## src/rtl/ultrasonic_ping_scheduler.sv

```systemverilog
// Round-robin ping scheduler: fires one ultrasonic sensor at a time, times its
// synchronized echo pulse in clk cycles and reports one result per ping.
module ultrasonic_ping_scheduler #(
    parameter int NUM_SENSORS    = 4,
    parameter int ID_W           = 2,
    parameter int CNT_W          = 24,
    parameter int TRIG_CYCLES    = 1000,
    parameter int TIMEOUT_CYCLES = 2500000,
    parameter int GAP_CYCLES     = 1000000
) (
    input  logic                   clk,
    input  logic                   reset,
    input  logic                   enable,
    input  logic [NUM_SENSORS-1:0] sensor_mask,
    input  logic [NUM_SENSORS-1:0] echo,
    output logic [NUM_SENSORS-1:0] trigger,
    output logic                   busy,
    output logic                   result_valid,
    output logic [ID_W-1:0]        result_id,
    output logic [CNT_W-1:0]       echo_cycles,
    output logic                   result_timeout
);

    typedef enum logic [2:0] {
        S_IDLE,
        S_TRIG,
        S_WAIT_RISE,
        S_MEASURE,
        S_GAP
    } state_t;

    localparam logic [CNT_W-1:0] TRIG_LAST = CNT_W'(TRIG_CYCLES - 1);
    localparam logic [CNT_W-1:0] TMO_LAST  = CNT_W'(TIMEOUT_CYCLES - 1);
    localparam logic [CNT_W-1:0] GAP_LAST  = CNT_W'(GAP_CYCLES - 1);
    localparam logic [ID_W-1:0]  LAST_ID   = ID_W'(NUM_SENSORS - 1);

    state_t                 state_q, state_d;
    logic [ID_W-1:0]        cur_id_q, cur_id_d;
    logic [ID_W-1:0]        rr_q, rr_d;
    logic [CNT_W-1:0]       cnt_q, cnt_d;
    logic [CNT_W-1:0]       ecnt_q, ecnt_d;
    logic [NUM_SENSORS-1:0] sync1_q, sync2_q, sync3_q;
    logic                   res_valid_q, res_valid_d;
    logic [ID_W-1:0]        res_id_q, res_id_d;
    logic [CNT_W-1:0]       res_cyc_q, res_cyc_d;
    logic                   res_tmo_q, res_tmo_d;

    logic [ID_W-1:0]        pick_id;
    logic [ID_W-1:0]        idx;
    logic                   sel, sel_prev, rise, fall;

    function automatic logic [CNT_W-1:0] sat_inc(input logic [CNT_W-1:0] v);
        return (&v) ? v : v + CNT_W'(1);
    endfunction

    // Lowest offset from the round-robin pointer wins, so scan offsets high to low.
    always_comb begin
        pick_id = rr_q;
        idx     = '0;
        for (int k = NUM_SENSORS - 1; k >= 0; k--) begin
            idx = ID_W'((int'(rr_q) + k) % NUM_SENSORS);
            if (sensor_mask[idx]) pick_id = idx;
        end
    end

    assign sel      = sync2_q[cur_id_q];
    assign sel_prev = sync3_q[cur_id_q];
    assign rise     = sel & ~sel_prev;
    assign fall     = ~sel & sel_prev;

    always_comb begin
        state_d     = state_q;
        cur_id_d    = cur_id_q;
        rr_d        = rr_q;
        cnt_d       = cnt_q;
        ecnt_d      = ecnt_q;
        res_valid_d = 1'b0;
        res_id_d    = res_id_q;
        res_cyc_d   = res_cyc_q;
        res_tmo_d   = res_tmo_q;
        case (state_q)
            S_IDLE: begin
                if (enable && (|sensor_mask)) begin
                    cur_id_d = pick_id;
                    cnt_d    = '0;
                    state_d  = S_TRIG;
                end
            end
            S_TRIG: begin
                cnt_d = cnt_q + CNT_W'(1);
                if (cnt_q == TRIG_LAST) begin
                    cnt_d   = '0;
                    state_d = S_WAIT_RISE;
                end
            end
            S_WAIT_RISE, S_MEASURE: begin
                cnt_d = cnt_q + CNT_W'(1);
                // A fall on the last allowed cycle still counts as a valid echo.
                if (state_q == S_MEASURE && fall) begin
                    state_d     = S_GAP;
                    cnt_d       = '0;
                    res_valid_d = 1'b1;
                    res_id_d    = cur_id_q;
                    res_cyc_d   = ecnt_q;
                    res_tmo_d   = 1'b0;
                end else if (cnt_q == TMO_LAST) begin
                    state_d     = S_GAP;
                    cnt_d       = '0;
                    res_valid_d = 1'b1;
                    res_id_d    = cur_id_q;
                    res_cyc_d   = '1;
                    res_tmo_d   = 1'b1;
                end else if (state_q == S_WAIT_RISE && rise) begin
                    state_d = S_MEASURE;
                    ecnt_d  = CNT_W'(1);
                end else if (state_q == S_MEASURE && sel) begin
                    ecnt_d = sat_inc(ecnt_q);
                end
            end
            S_GAP: begin
                cnt_d = cnt_q + CNT_W'(1);
                if (cnt_q == GAP_LAST) begin
                    cnt_d   = '0;
                    state_d = S_IDLE;
                    rr_d    = (cur_id_q == LAST_ID) ? '0 : cur_id_q + ID_W'(1);
                end
            end
            default: state_d = S_IDLE;
        endcase
    end

    always_ff @(posedge clk) begin
        if (reset) begin
            state_q     <= S_IDLE;
            cur_id_q    <= '0;
            rr_q        <= '0;
            cnt_q       <= '0;
            ecnt_q      <= '0;
            sync1_q     <= '0;
            sync2_q     <= '0;
            sync3_q     <= '0;
            res_valid_q <= 1'b0;
            res_id_q    <= '0;
            res_cyc_q   <= '0;
            res_tmo_q   <= 1'b0;
        end else begin
            state_q     <= state_d;
            cur_id_q    <= cur_id_d;
            rr_q        <= rr_d;
            cnt_q       <= cnt_d;
            ecnt_q      <= ecnt_d;
            sync1_q     <= echo;
            sync2_q     <= sync1_q;
            sync3_q     <= sync2_q;
            res_valid_q <= res_valid_d;
            res_id_q    <= res_id_d;
            res_cyc_q   <= res_cyc_d;
            res_tmo_q   <= res_tmo_d;
        end
    end

    always_comb begin
        trigger = '0;
        if (state_q == S_TRIG) trigger[cur_id_q] = 1'b1;
    end

    assign busy           = (state_q != S_IDLE);
    assign result_valid   = res_valid_q;
    assign result_id      = res_id_q;
    assign echo_cycles    = res_cyc_q;
    assign result_timeout = res_tmo_q;

endmodule
```

## config.mk

```make
export PLATFORM = asap7
export DESIGN_NAME = ultrasonic_ping_scheduler
export DESIGN_NICKNAME = d
export VERILOG_FILES = /design/src/rtl/ultrasonic_ping_scheduler.sv
export SDC_FILE = /design/constraint.sdc
export NUM_CORES = 1
export LEC_CHECK = 0
export ABC_AREA = 1
export BUFFER_PORTS_ARGS = -buffer_cell BUFx3_ASAP7_75t_R
export CORE_ASPECT_RATIO = 1.75
export CORE_MARGIN = 1.2
export CORE_UTILIZATION = 42
export CORNER = TC
export CTS_BUF_LIST = BUFx8_ASAP7_75t_R
export CTS_CLUSTER_DIAMETER = 30
export DETAILED_ROUTE_END_ITERATION = 16
export PLACE_DENSITY = 0.66
export REMOVE_ABC_BUFFERS = 1
export SYNTH_ARGS = -nofsm -noshare
export SYNTH_HDL_FRONTEND = slang
export SYNTH_SLANG_ARGS = --single-unit
```

## constraint.sdc

```tcl
# times in ps, capacitances in fF
create_clock -name clk -period 330 [get_ports clk]
set_input_delay 33 -clock clk [delete_from_list [all_inputs] [get_ports clk]]
set_output_delay 33 -clock clk [all_outputs]
set_load 2 [all_outputs]
```

# ---- Yosys cells after proc, flatten, opt, wreduce, memory -nomap -nowiden
# Index checks and enable logic that the tools add are counted.
dict set report totals {
  reg_bits 95
  elab_cells 108
  ramBits 0
  output_inout_bits 33
  memories 0
  rom_bits 0
  latchBits 0
}
dict set report classes {
  div_mod_pow 0
  addsub 6
  n_mul 0
  eq_ne 13
  n_reduce_logical 20
  n_shift 0
  order_cmp 6
  bitwise_logic 7
  muxes 44
}
# operator count
set op_table {}
lappend op_table {{2-to-1 mux 24 bit} 10}
lappend op_table {{case mux 24 bit (4 select lines)} 1}
lappend op_table {{adder 24 x 1 -> 24 bit, second input constant} 2}
lappend op_table {{equality test 24 x 10 -> 1 bit, second input constant} 1}
lappend op_table {{equality test 24 x 20 -> 1 bit, second input constant} 1}
lappend op_table {{equality test 24 x 22 -> 1 bit, second input constant} 1}
lappend op_table {{AND reduction 24 bit} 1}
lappend op_table {{2-to-1 mux 3 bit} 6}
lappend op_table {{< comparator 2 x 3 -> 1 bit, second input constant} 5}
lappend op_table {{2-to-1 mux 2 bit} 7}
lappend op_table {{binary-select mux 1 bit (select 2 bit)} 6}
lappend op_table {{case mux 3 bit (4 select lines)} 1}
lappend op_table {{2-to-1 mux 1 bit} 11}
lappend op_table {{!= test 2 bit, second input constant} 4}
lappend op_table {{AND reduction 2 bit} 4}
lappend op_table {{equality test 3 x 2 -> 1 bit, second input constant} 2}
lappend op_table {{logical AND 1 bit} 5}
lappend op_table {{NOT 1 bit} 5}
lappend op_table {{AND reduction 5 bit} 1}
lappend op_table {{adder 2 x 1 -> 2 bit, second input constant} 2}
lappend op_table {{adder 2 bit, second input constant} 2}
lappend op_table {{2-to-1 mux 4 bit} 1}
lappend op_table {{!= test 4 bit, second input constant} 1}
lappend op_table {{AND reduction 4 bit} 1}
lappend op_table {{other kinds (12)} 15}

# ---- Depth between registers and ports, before layout
# Gate-level depths: netlist (run 1).
dict set report logic_depth {
  word_depth 9
  mapped_depth 12
}

# ---- Worst setup path after synthesis (run 1)
# OpenSTA, ideal clock, no wires.
dict set report synth_timing {
  path_type {register -> register}
  from {register cnt_q[18]}
  to {register cnt_q[13]}
  path_buffers 0
  t_required_ps 308.7
  setup_slack_ps 27.9
  synth_period_minus_slack_ps 302.1
  setup_time_ps 21.3
  stages_incl_launch_ff 11
  arrival_ps 280.8
  path_cell_list {DFFHQNx1 > NOR2x2 > NAND2x1 > INVx2 > NAND2x1 > NOR2x1 > AOI21x1 > NOR2x1 > NAND2x2 > OAI21x1 > NOR2x1}
}
dict set report synth_via {
  elab_chain_len 4
  word_cells_on_any_way 8
}
# item line_no
set synth_rtl {}
lappend synth_rtl {{start: declaration} 40} ;# logic [CNT_W-1:0] cnt_q, cnt_d;
lappend synth_rtl {{start signal: assignment} 150} ;# cnt_q <= cnt_d;
lappend synth_rtl {{equality test 24 x 22 -> 1 bit} 106} ;# end else if (cnt_q == TMO_LAST) begin
lappend synth_rtl {{2-to-1 mux 24 bit} 106}
lappend synth_rtl {{2-to-1 mux 24 bit} 99} ;# if (state_q == S_MEASURE && fall) begin
lappend synth_rtl {{case mux 24 bit (4 select lines) (*)} 81} ;# case (state_q)
# Mark *: on every way between the ends. The rest lies on a longest branch, timed or not.
# A chain may end at the register's enable or synchronous reset.

# ---- Final worst setup path (run 1)
dict set report layout_timing {
  from {register cur_id_q[0]}
  to {register res_cyc_q[5] (netlist: echo_cycles[5])}
}
dict set report layout_via {
  elab_chain_len 7
  word_cells_on_any_way 10
}
# item line_no
set layout_rtl {}
lappend layout_rtl {{start: declaration} 38} ;# logic [ID_W-1:0] cur_id_q, cur_id_d;
lappend layout_rtl {{start signal: assignment} 148} ;# cur_id_q <= cur_id_d;
lappend layout_rtl {{binary-select mux 1 bit (select 2 bit)} 66} ;# assign sel = sync2_q[cur_id_q];
lappend layout_rtl {{2-to-1 mux 1 bit (implied by the code)} 66}
lappend layout_rtl {{NOT 1 bit} 69} ;# assign fall = ~sel & sel_prev;
lappend layout_rtl {{AND 1 bit (*)} 69}
lappend layout_rtl {{logical AND 1 bit (*)} 99}
lappend layout_rtl {{nonzero test 2 bit (no source line)} n/a}
lappend layout_rtl {{AND reduction 2 bit (no source line)} n/a}
lappend layout_rtl {{end signal: assignment} 157} ;# res_cyc_q <= res_cyc_d;
lappend layout_rtl {{end: declaration} 45} ;# logic [CNT_W-1:0] res_cyc_q, res_cyc_d;
# Mark *: on every way between the ends. The rest lies on a longest branch, timed or not. The select of a mux whose other input is x is not followed.

==> results of run 1 <==
[cells in the final DEF (no fill, tap or decap), drive strengths merged, types with 8 or more instances in the layout]
master and n:
AND2 41, NAND2 106, XOR2 11, BUF 99, NAND3 10, AND3 29, OR3 8, OA21 46
AOI21 42, NOR2 126, OAI21 30, INV 99, AO21 25, DFFHQN 95
[worst max-delay path, stage by stage, from the launching register on]
cell,delay (ps)
DFFHQNx1,57
BUFx6f,28
OR2x2,26
AOI21x1,18
NOR2x2,20
NAND2x2,29
BUFx3,38
INVx1,30
BUFx3,30
AOI221x1,16
[worst paths after layout]
kind / start / to / slack [ps] / cells past startpoint
worst max-delay path: cur_id_q[0]$_SDFFE_PP0P_ / echo_cycles[5]$_SDFFE_PP0P_ / 17 / 9
worst min-delay path: echo[3] / sync1_q[3]$_SDFF_PP0_ / 13 / 3
worst min register to register: sync1_q[2]$_SDFF_PP0_ / sync2_q[2]$_SDFF_PP0_ / 49 / 1
worst max register to register: cur_id_q[0]$_SDFFE_PP0P_ / echo_cycles[5]$_SDFFE_PP0P_ / 17 / 9
[cell families after synthesis]
group | after synthesis | synth area share
AO/OA/AOI/OAI | 149 | 0.193
flip-flops | 95 | 0.326
AND/OR/NAND/NOR | 334 | 0.369
XOR/XNOR | 16 | 0.0302
buffers and inverters | 125 | 0.0824
[flip-flops by register name, indices dropped and copies added, names as in the netlist]
signal	count
ecnt_q	24
sync3_q	4
cnt_q	24
sync1_q	4
cur_id_q	2
state_q	3
result_id	2
result_valid	1
sync2_q	4
rr_q	2
echo_cycles	24
result_timeout	1
[routing by layer]
layer | vias up | GRT usage
M1 | 2393 | -
M2 | 3092 | 0.128
M3 | 126 | 0.176
M4 | 49 | 0.0145
M5 | 0 | 0.0202
M6 | 0 | 0
M7 | - | 0
[cell type report]
cell class                      instances  area [um2]  area share
Clock buffer                           10        1.75      0.0181
Clock inverter                          5       0.233     0.00241
Inverter                               94        4.27      0.0442
Multi-Input combinational cell        499        50.4       0.522
Sequential cell                        95        27.7       0.287
Tap cell                              138        4.02      0.0416
Timing Repair Buffer                   89        8.22      0.0851
[stage by stage]
step / instance area (um2) / total power, mW
finish: 96.6 / 0.762
global route: 96.6 / 0.784
CTS: 96.2 / 0.763
detailed placement: 93.8 / 0.553
global placement: 93.8 / 0.551
floorplan: 82.3 / 0.501
[where the power goes]
group          leakage [nW]  internal [mW]  switching (mW)
logic                  69.3         0.0687           0.112
clock network          2.54          0.106           0.112
registers              20.9          0.355         0.00822
total                  92.7          0.529           0.233
[what timing repair did]
item,in CTS,in global routing
endpoints found under the hold margin,4,0
cloned,0,0
endpoints found under the setup margin,9,26
resized for setup,1,6
hold buffers,4,0
pin swaps,1,1
setup buffers,1,3
==> results.yml, run 1 <==
detailed_routing:
  wl_mm: 1.60
  avgRoutedWirePerCell_um: 1.72
  drc_errors: 0
  routed_via_density: 6.09
  dr.pass1.iters: 4
  vias: 5660
  wirelength_m2_um: 553
  top_layer: "M5"
  antenna_left: 0
  m4_wirelength_um: 54
  wl_m3_um: 949
  drt_iter0_drc: 75
grt:
  grt_usage: 0.0712
  grt_pass1_wl_mm: 2.65
  grt_pass1_vias: 5766
  grt_max_degree: 46
  grt-ovfl-total: 0
sta:
  maxSlewHeadroom: 0.660
  period_share: 0.947
  drv_slew: 0
  setup_viol: 0
  finClkSkew_ps: 4.16
  worst_slew_pin_slew_ps: 109
  hold_ws_ps: 12.7
  rsz0062_at_grt: "false"
  hold_viol_final: 0
  fin_tns_setup_ps: 0
  max_clock_freq_ghz: 3.20
  worst_slack_ps: 17.3
  period_minus_slack_ps: 313
power_and_ir_drop:
  power.leakage_nw: 92.7
  power.density_nw_per_um2: 7890
  peakVddDrop_mv: 3.71
cts:
  cts.sinks: 95
  clock_latency_ps: 56
  cts_buffers: 9
  cts_max_path_buffers: 2
  cts_max_level: 3
  path_clk_slew_ps: 17
  clock-root-buffer: "BUFx8"
  cts_tree: "done"
worst_setup_path:
  crit_type: "flip-flop to flip-flop"
  critPathArrivalTime_ps: 351
  crit_path_start_kind: "flip-flop"
  crit_path_max_fanout: 16
  cp-end-kind: "flip-flop"
  crit_required_ps: 368
synthesis:
  avgSynthCellArea_um2: 0.118
  yosysMostFrequentCell: "NOR2x1"
  async_flop_share: 0
  ys_top_cells_by_count: "NOR2x1 (117), NAND2x1 (100), DFFHQNx1 (95)"
  synthCells: 719
  ys.flop_type: "DFFHQNx1"
  syn_area_um2: 85.1
  synth_top_cell_area_share: 0.326
  ys_ff_latch: 95
  ys_top_cells_by_area: "DFFHQNx1 (33%), NOR2x1 (12%), NAND2x1 (10%)"
  yosysWarnings: 1
  yosysTopAreaCell: "DFFHQNx1"
  post_synth_num_cell_types: 30
  ys_seq_area_frac: 0.326
placement:
  placedCellCount: 907
  io_buffers: 43
  dp_hpwl_mm: 1.26
  place.gp.congestion: 0.562
  pre_cts_slack_ps: -4.12
cells_and_area:
  drive_above_1_share: 0.301
  utilization: 0.485
  fin_cells: 930
  final_nets: 799
  diodes: 0
  fillers: 1069
  area_growth_pct: 13.6
floorplanning:
  chipWidth_um: 13.2
  core-area_um2: 199
  start_util: 0.427
  die-height_um: 21.2
  die_area_um2: 279
  std_cell_rows: 69
  io_pins: 44
hold_path:
  min_path_type: "input pin to flip-flop"
job:
  cap_viol_max_count: 0
run_status:
  status: "finished, final reports clean"
Note: power is estimated with default switching activity, not from simulation.
==> run 2, diff against run 1 <==
--- a/config.mk
+++ b/config.mk
@@ -9,12 +9,11 @@
 export BUFFER_PORTS_ARGS = -buffer_cell BUFx3_ASAP7_75t_R
 export CORE_ASPECT_RATIO = 1.75
 export CORE_MARGIN = 1.2
-export CORE_UTILIZATION = 42
+export CORE_UTILIZATION = 60
 export CORNER = TC
 export CTS_BUF_LIST = BUFx8_ASAP7_75t_R
-export CTS_CLUSTER_DIAMETER = 30
 export DETAILED_ROUTE_END_ITERATION = 16
-export PLACE_DENSITY = 0.66
+export PLACE_DENSITY = 0.86
 export REMOVE_ABC_BUFFERS = 1
 export SYNTH_ARGS = -nofsm -noshare
 export SYNTH_HDL_FRONTEND = slang
==> run 2 against run 1 <==
Effect of this change: clock skew fell by 0.30 ps; routed wire length shrank 1.9%; cell count is 2.0% lower; largest cell class unchanged.
==> results.yml, run 2 (synthesis gave the netlist of run 1 again) <==
run_status:
  status: "finished, final reports clean"
worst_setup_path:
  crit_type: "flip-flop to flip-flop"
  reg2reg_depth: 10
  crit_path_max_fanout: 9
  cp_slowest_cell: "DFFHQNx1"
  crit_start: "ecnt_q[0]$_SDFFE_PP0P_"
  crit_required_ps: 373
  path_common_cell: "NAND2x2"
  cp.buffers_inverters: 1
  reg2reg_from: "ecnt_q[0]$_SDFFE_PP0P_"
  crit_chain: "NOR2x2 -> NAND2x2 -> NOR2x1 -> NAND3x1 -> OAI21x1 -> NAND2x2 -> NAND2x2 -> BUFx3 -> AND2x2 -> NOR2x1"
  cp-end-kind: "flip-flop"
  critPathArrivalTime_ps: 365
  path_depth: 10
  r2r_setup_slack_ps: 8
  critPathMaxStageDelay_ps: 70
  critical-path-top-delay-family: "simple AND/OR/NAND/NOR gates"
  endpoint: "ecnt_q[17]$_SDFFE_PP0P_"
  r2r-end: "ecnt_q[17]$_SDFFE_PP0P_"
  crit_path_start_kind: "flip-flop"
floorplanning:
  die_area_um2: 207
  start_util: 0.620
  std_cell_rows: 57
  core-area_um2: 137
  die-height_um: 18.2
  io_pins: 44
  chipWidth_um: 11.4
grt:
  grt-ovfl-total: 0
  grt_pass1_wl_mm: 2.59
  grt_usage: 0.0941
  grt_max_degree: 28
  grt_pass1_vias: 5831
cells_and_area:
  area_growth_pct: 13.5
  utilization: 0.704
  most-common-layout-cells: "NOR2x1 (117), NAND2x1 (100), DFFHQNx1 (94)"
  drive_above_1_share: 0.307
  diodes: 0
  multiInputGateArea_um2: 50.4
  postLayoutCellArea_um2: 96.6
  regArea_um2: 27.7
  final_common_cell: "NOR2x1"
  fillers: 689
  final_nets: 803
detailed_routing:
  antenna_left: 0
  wl_mm: 1.57
  avgRoutedWirePerCell_um: 1.72
  routed_via_density: 6.35
  dr.pass1.iters: 4
  drc_errors: 0
  drt_iter0_drc: 157
  vias: 5781
sta:
  period_share: 0.977
  hold_viol_final: 0
  drv_slew: 0
  period_minus_slack_ps: 322
  max_clock_freq_ghz: 3.10
  maxSlewHeadroom: 0.684
  rsz0062_at_grt: "false"
  setup_viol: 0
  worst_slew_pin_slew_ps: 101
  finClkSkew_ps: 3.86
cts:
  clock-root-buffer: "BUFx8"
  cts_buffers: 9
  cts_tree: "done"
  cts_max_path_buffers: 2
  path_clk_slew_ps: 20
  cts.sinks: 95
  cts_max_level: 3
  clock_latency_ps: 56
power_and_ir_drop:
  p_seq_frac: 0.469
  peakVddDrop_mv: 3.61
  combPwrFrac: 0.223
  power.internal_mw: 0.529
  pwr-share-clk: 0.308
  p_switching_mw: 0.246
  power.leakage_nw: 93.8
  power.density_nw_per_um2: 8030
  switching_share: 0.317
placement:
  io_buffers: 43
  place_area_um2: 93.2
  dp_hpwl_mm: 1.25
  place.gp.congestion: 0.586
job:
  cap_viol_max_count: 0
hold_path:
  min_path_type: "input pin to flip-flop"
-- run 2: per-layer routing --
metal	share of wire	global-route usage	vias to the layer above	wire length, um
M1	-	-	2401	-
M5	0.036	0.0281	0	57
M2	0.31	0.161	3104	488
M6	0	0	0	0
M4	0.057	0.0183	59	89
M3	0.59	0.240	217	933
M7	0	0	-	0
-- run 2: cell type report --
| type | instances | share of cell area |
|---|---|---|
| inverter | 94 | 0.0441 |
| timing repair buffer | 93 | 0.0873 |
| clock inverter | 6 | 0.00755 |
| sequential | 95 | 0.287 |
| clock buffer | 10 | 0.0181 |
| tap | 114 | 0.0344 |
| multi-input combinational | 499 | 0.522 |
-- run 2: worst min path at each step --
stage                          startpoint                      to  slack [ps]  cells past startpoint
floorplan                           reset  cnt_q[18]$_SDFFE_PP0P_          28                      1
global placement    sync1_q[2]$_SDFF_PP0_   sync2_q[2]$_SDFF_PP0_          49                      1
detailed placement  sync1_q[3]$_SDFF_PP0_   sync2_q[3]$_SDFF_PP0_          49                      1
CTS                                 reset   sync2_q[1]$_SDFF_PP0_          10                      2
global route                      echo[3]   sync1_q[3]$_SDFF_PP0_           9                      3
finish                              reset   sync2_q[3]$_SDFF_PP0_          11                      2
-- run 2: metrics by stage --
| step | hold WS (ps) | setup TNS, ps | worst slack, ps | instances | power (mW) |
|---|---|---|---|---|---|
| floorplan | 27.7 | -3986 | -91.9 | 688 | 0.501 |
| global placement | 49.0 | -0.0645 | -0.0645 | 886 | 0.542 |
| detailed placement | 49.1 | -134 | -8.24 | 886 | 0.544 |
| CTS | 9.56 | 0 | 0.510 | 906 | 0.774 |
| global route | 8.74 | 0 | 0.484 | 911 | 0.796 |
| finish | 10.5 | 0 | 7.73 | 911 | 0.775 |
-- run 2: timing repair --
action                                 4_1_cts  5_1_grt
hold buffers                                 4        0
endpoints found under the hold margin        4        0
pin swaps                                    0        2
setup endpoints to repair                   29       39
resized for setup                            1        2
setup buffers                                0        5
-- run 2: power groups by stage --
stage	clock network (mW)	logic, mW	registers [mW]
final	0.239	0.173	0.363
after global routing	0.250	0.182	0.363
after CTS	0.241	0.168	0.365
after detailed placement	0	0.167	0.377
after global placement	0	0.165	0.377
after floorplan	0	0.123	0.379
==> run 3, diff against run 2 <==
--- a/config.mk
+++ b/config.mk
@@ -7,13 +7,15 @@
 export LEC_CHECK = 0
 export ABC_AREA = 1
 export BUFFER_PORTS_ARGS = -buffer_cell BUFx3_ASAP7_75t_R
+export CELL_PAD_IN_SITES_DETAIL_PLACEMENT = 1
+export CELL_PAD_IN_SITES_GLOBAL_PLACEMENT = 2
 export CORE_ASPECT_RATIO = 1.75
 export CORE_MARGIN = 1.2
-export CORE_UTILIZATION = 60
+export CORE_UTILIZATION = 40
 export CORNER = TC
 export CTS_BUF_LIST = BUFx8_ASAP7_75t_R
 export DETAILED_ROUTE_END_ITERATION = 16
-export PLACE_DENSITY = 0.86
+export PLACE_DENSITY = 0.88
 export REMOVE_ABC_BUFFERS = 1
 export SYNTH_ARGS = -nofsm -noshare
 export SYNTH_HDL_FRONTEND = slang
==> run 3 against run 2 <==
Effect of this change: critical path depth rose by 1; highest routed layer unchanged; clock skew rose by 0.68 ps; critical endpoint is now ecnt_q[12]$_SDFFE_PP0P_; cell count rose by 3.3%.
==> results.yml, run 3 (synthesis gave the netlist of run 1 again) <==
grt:
  grt_pass1_wl_mm: 2.88
  grt-ovfl-total: 0
  grt_usage: 0.0764
  grt_pass1_vias: 6011
  grt_max_degree: 30
cts:
  clock-root-buffer: "BUFx8"
  cts_buffers: 9
  cts.sinks: 95
  cts_max_path_buffers: 2
  cts_resized: 0
  cts_max_level: 3
  path_clk_slew_ps: 20
  clock_latency_ps: 57
  cts_tree: "done"
cells_and_area:
  fin_cells: 941
  fillers: 1462
  final_nets: 808
  diodes: 0
  utilization: 0.470
  multiInputGateArea_um2: 50.4
  area_growth_pct: 14.4
  regArea_um2: 27.7
  drive_above_1_share: 0.310
  most-common-layout-cells: "NOR2x1 (117), NAND2x1 (100), DFFHQNx1 (95)"
  postLayoutCellArea_um2: 97.3
  final_common_cell: "NOR2x1"
sta:
  setup_viol: 0
  worst_slack_ps: 13.6
  finClkSkew_ps: 4.54
  hold_viol_final: 0
  hold_ws_ps: 8.32
  drv_slew: 0
  rsz0062_at_grt: "false"
  period_share: 0.959
  fin_tns_setup_ps: 0
  period_minus_slack_ps: 316
  max_clock_freq_ghz: 3.16
  worst_slew_pin_slew_ps: 101
  maxSlewHeadroom: 0.684
worst_setup_path:
  crit_path_max_fanout: 21
  crit_chain: "NAND2x1 -> NOR2x1 -> NAND2x1 -> NOR2x1 -> NAND2x1 -> BUFx3 -> NAND3x2 -> AOI21x1 -> BUFx6f -> NAND2x1 -> AOI21x1"
  cp-end-kind: "flip-flop"
  crit_path_start_kind: "flip-flop"
  crit_required_ps: 370
  crit_type: "flip-flop to flip-flop"
  cp_slowest_cell: "DFFHQNx1"
  critPathMaxStageDelay_ps: 70
  crit_start: "cnt_q[16]$_SDFFE_PP0P_"
  reg2reg_from: "cnt_q[16]$_SDFFE_PP0P_"
  critPathArrivalTime_ps: 357
  path_common_cell: "NAND2x1"
power_and_ir_drop:
  pwr-share-clk: 0.292
  p_switching_mw: 0.246
  power.internal_mw: 0.522
  power.leakage_nw: 94.1
  combPwrFrac: 0.237
  switching_share: 0.320
  power.total_mw: 0.767
  p_seq_frac: 0.471
  peakVddDrop_mv: 4.40
  power.density_nw_per_um2: 7890
detailed_routing:
  vias: 5733
  wl_mm: 1.78
  antenna_left: 0
  drc_errors: 0
  routed_via_density: 6.09
  avgRoutedWirePerCell_um: 1.89
  dr.pass1.iters: 3
  drt_iter0_drc: 48
hold_path:
  holdCritStartpoint: "reset"
  min_path_type: "input pin to flip-flop"
placement:
  pre_cts_slack_ps: 9.77
  place.gp.congestion: 0.547
  dp_hpwl_mm: 1.43
  placedCellCount: 917
  io_buffers: 43
  place_area_um2: 94.5
job:
  cap_viol_max_count: 0
floorplanning:
  io_pins: 44
  chipWidth_um: 13.4
  die-height_um: 21.7
  std_cell_rows: 70
  core-area_um2: 207
  start_util: 0.411
  die_area_um2: 291
run_status:
  status: "finished, final reports clean"
## run 3: cell types whose count changed in the layout (fill, tap and decap cells not counted), sizes merged
cell     previous run  this run
CKINVDC             1         0
INV                99       100
BUF               103       107
## run 3: final timing paths
path / slack, ps / depth (start not counted) / endpoint
setup / recovery: 14 / 11 / ecnt_q[12]$_SDFFE_PP0P_
hold / removal: 8 / 2 / sync3_q[0]$_SDFF_PP0_
setup reg to reg: 14 / 11 / ecnt_q[12]$_SDFFE_PP0P_
hold reg to reg: 46 / 1 / sync2_q[1]$_SDFF_PP0_
## run 3: worst max-delay path, delay by kind of cell (launching register included)
kind                   cells  cell delay, ps
AOI/OAI and AO/OA          2              34
buffers and inverters      2              57
DFF                        1              70
and+or+nand+nor            7             129
## run 3: what timing repair did
action | CTS | global route
hold endpoints to repair | 4 | 0
setup buffers | 0 | 5
endpoints found under the setup margin | 0 | 12
hold buffers | 4 | 0
## run 3: power groups by stage
stage                     Sequential, mW  Clock (mW)  Combinational, mW
after CTS                          0.362       0.227              0.180
after global placement             0.375           0              0.177
after detailed placement           0.375           0              0.179
final                              0.362       0.224              0.182
after floorplan                    0.379           0              0.123
after global routing               0.362       0.238              0.191
## run 3: layer usage
layer,global-route usage,routed length (um)
M2,0.130,580
M3,0.194,1090
M4,0.0136,54
M5,0.0226,48
M6,0,0
M7,0,0
## run 3: cell type report
cell class                      instances  share of cell area
Multi-Input combinational cell        499               0.518
Sequential cell                        95               0.285
Timing Repair Buffer                   98              0.0911
Inverter                               94              0.0438
Tap cell                              140              0.0420
Clock buffer                            9              0.0162
Clock inverter                          6             0.00465
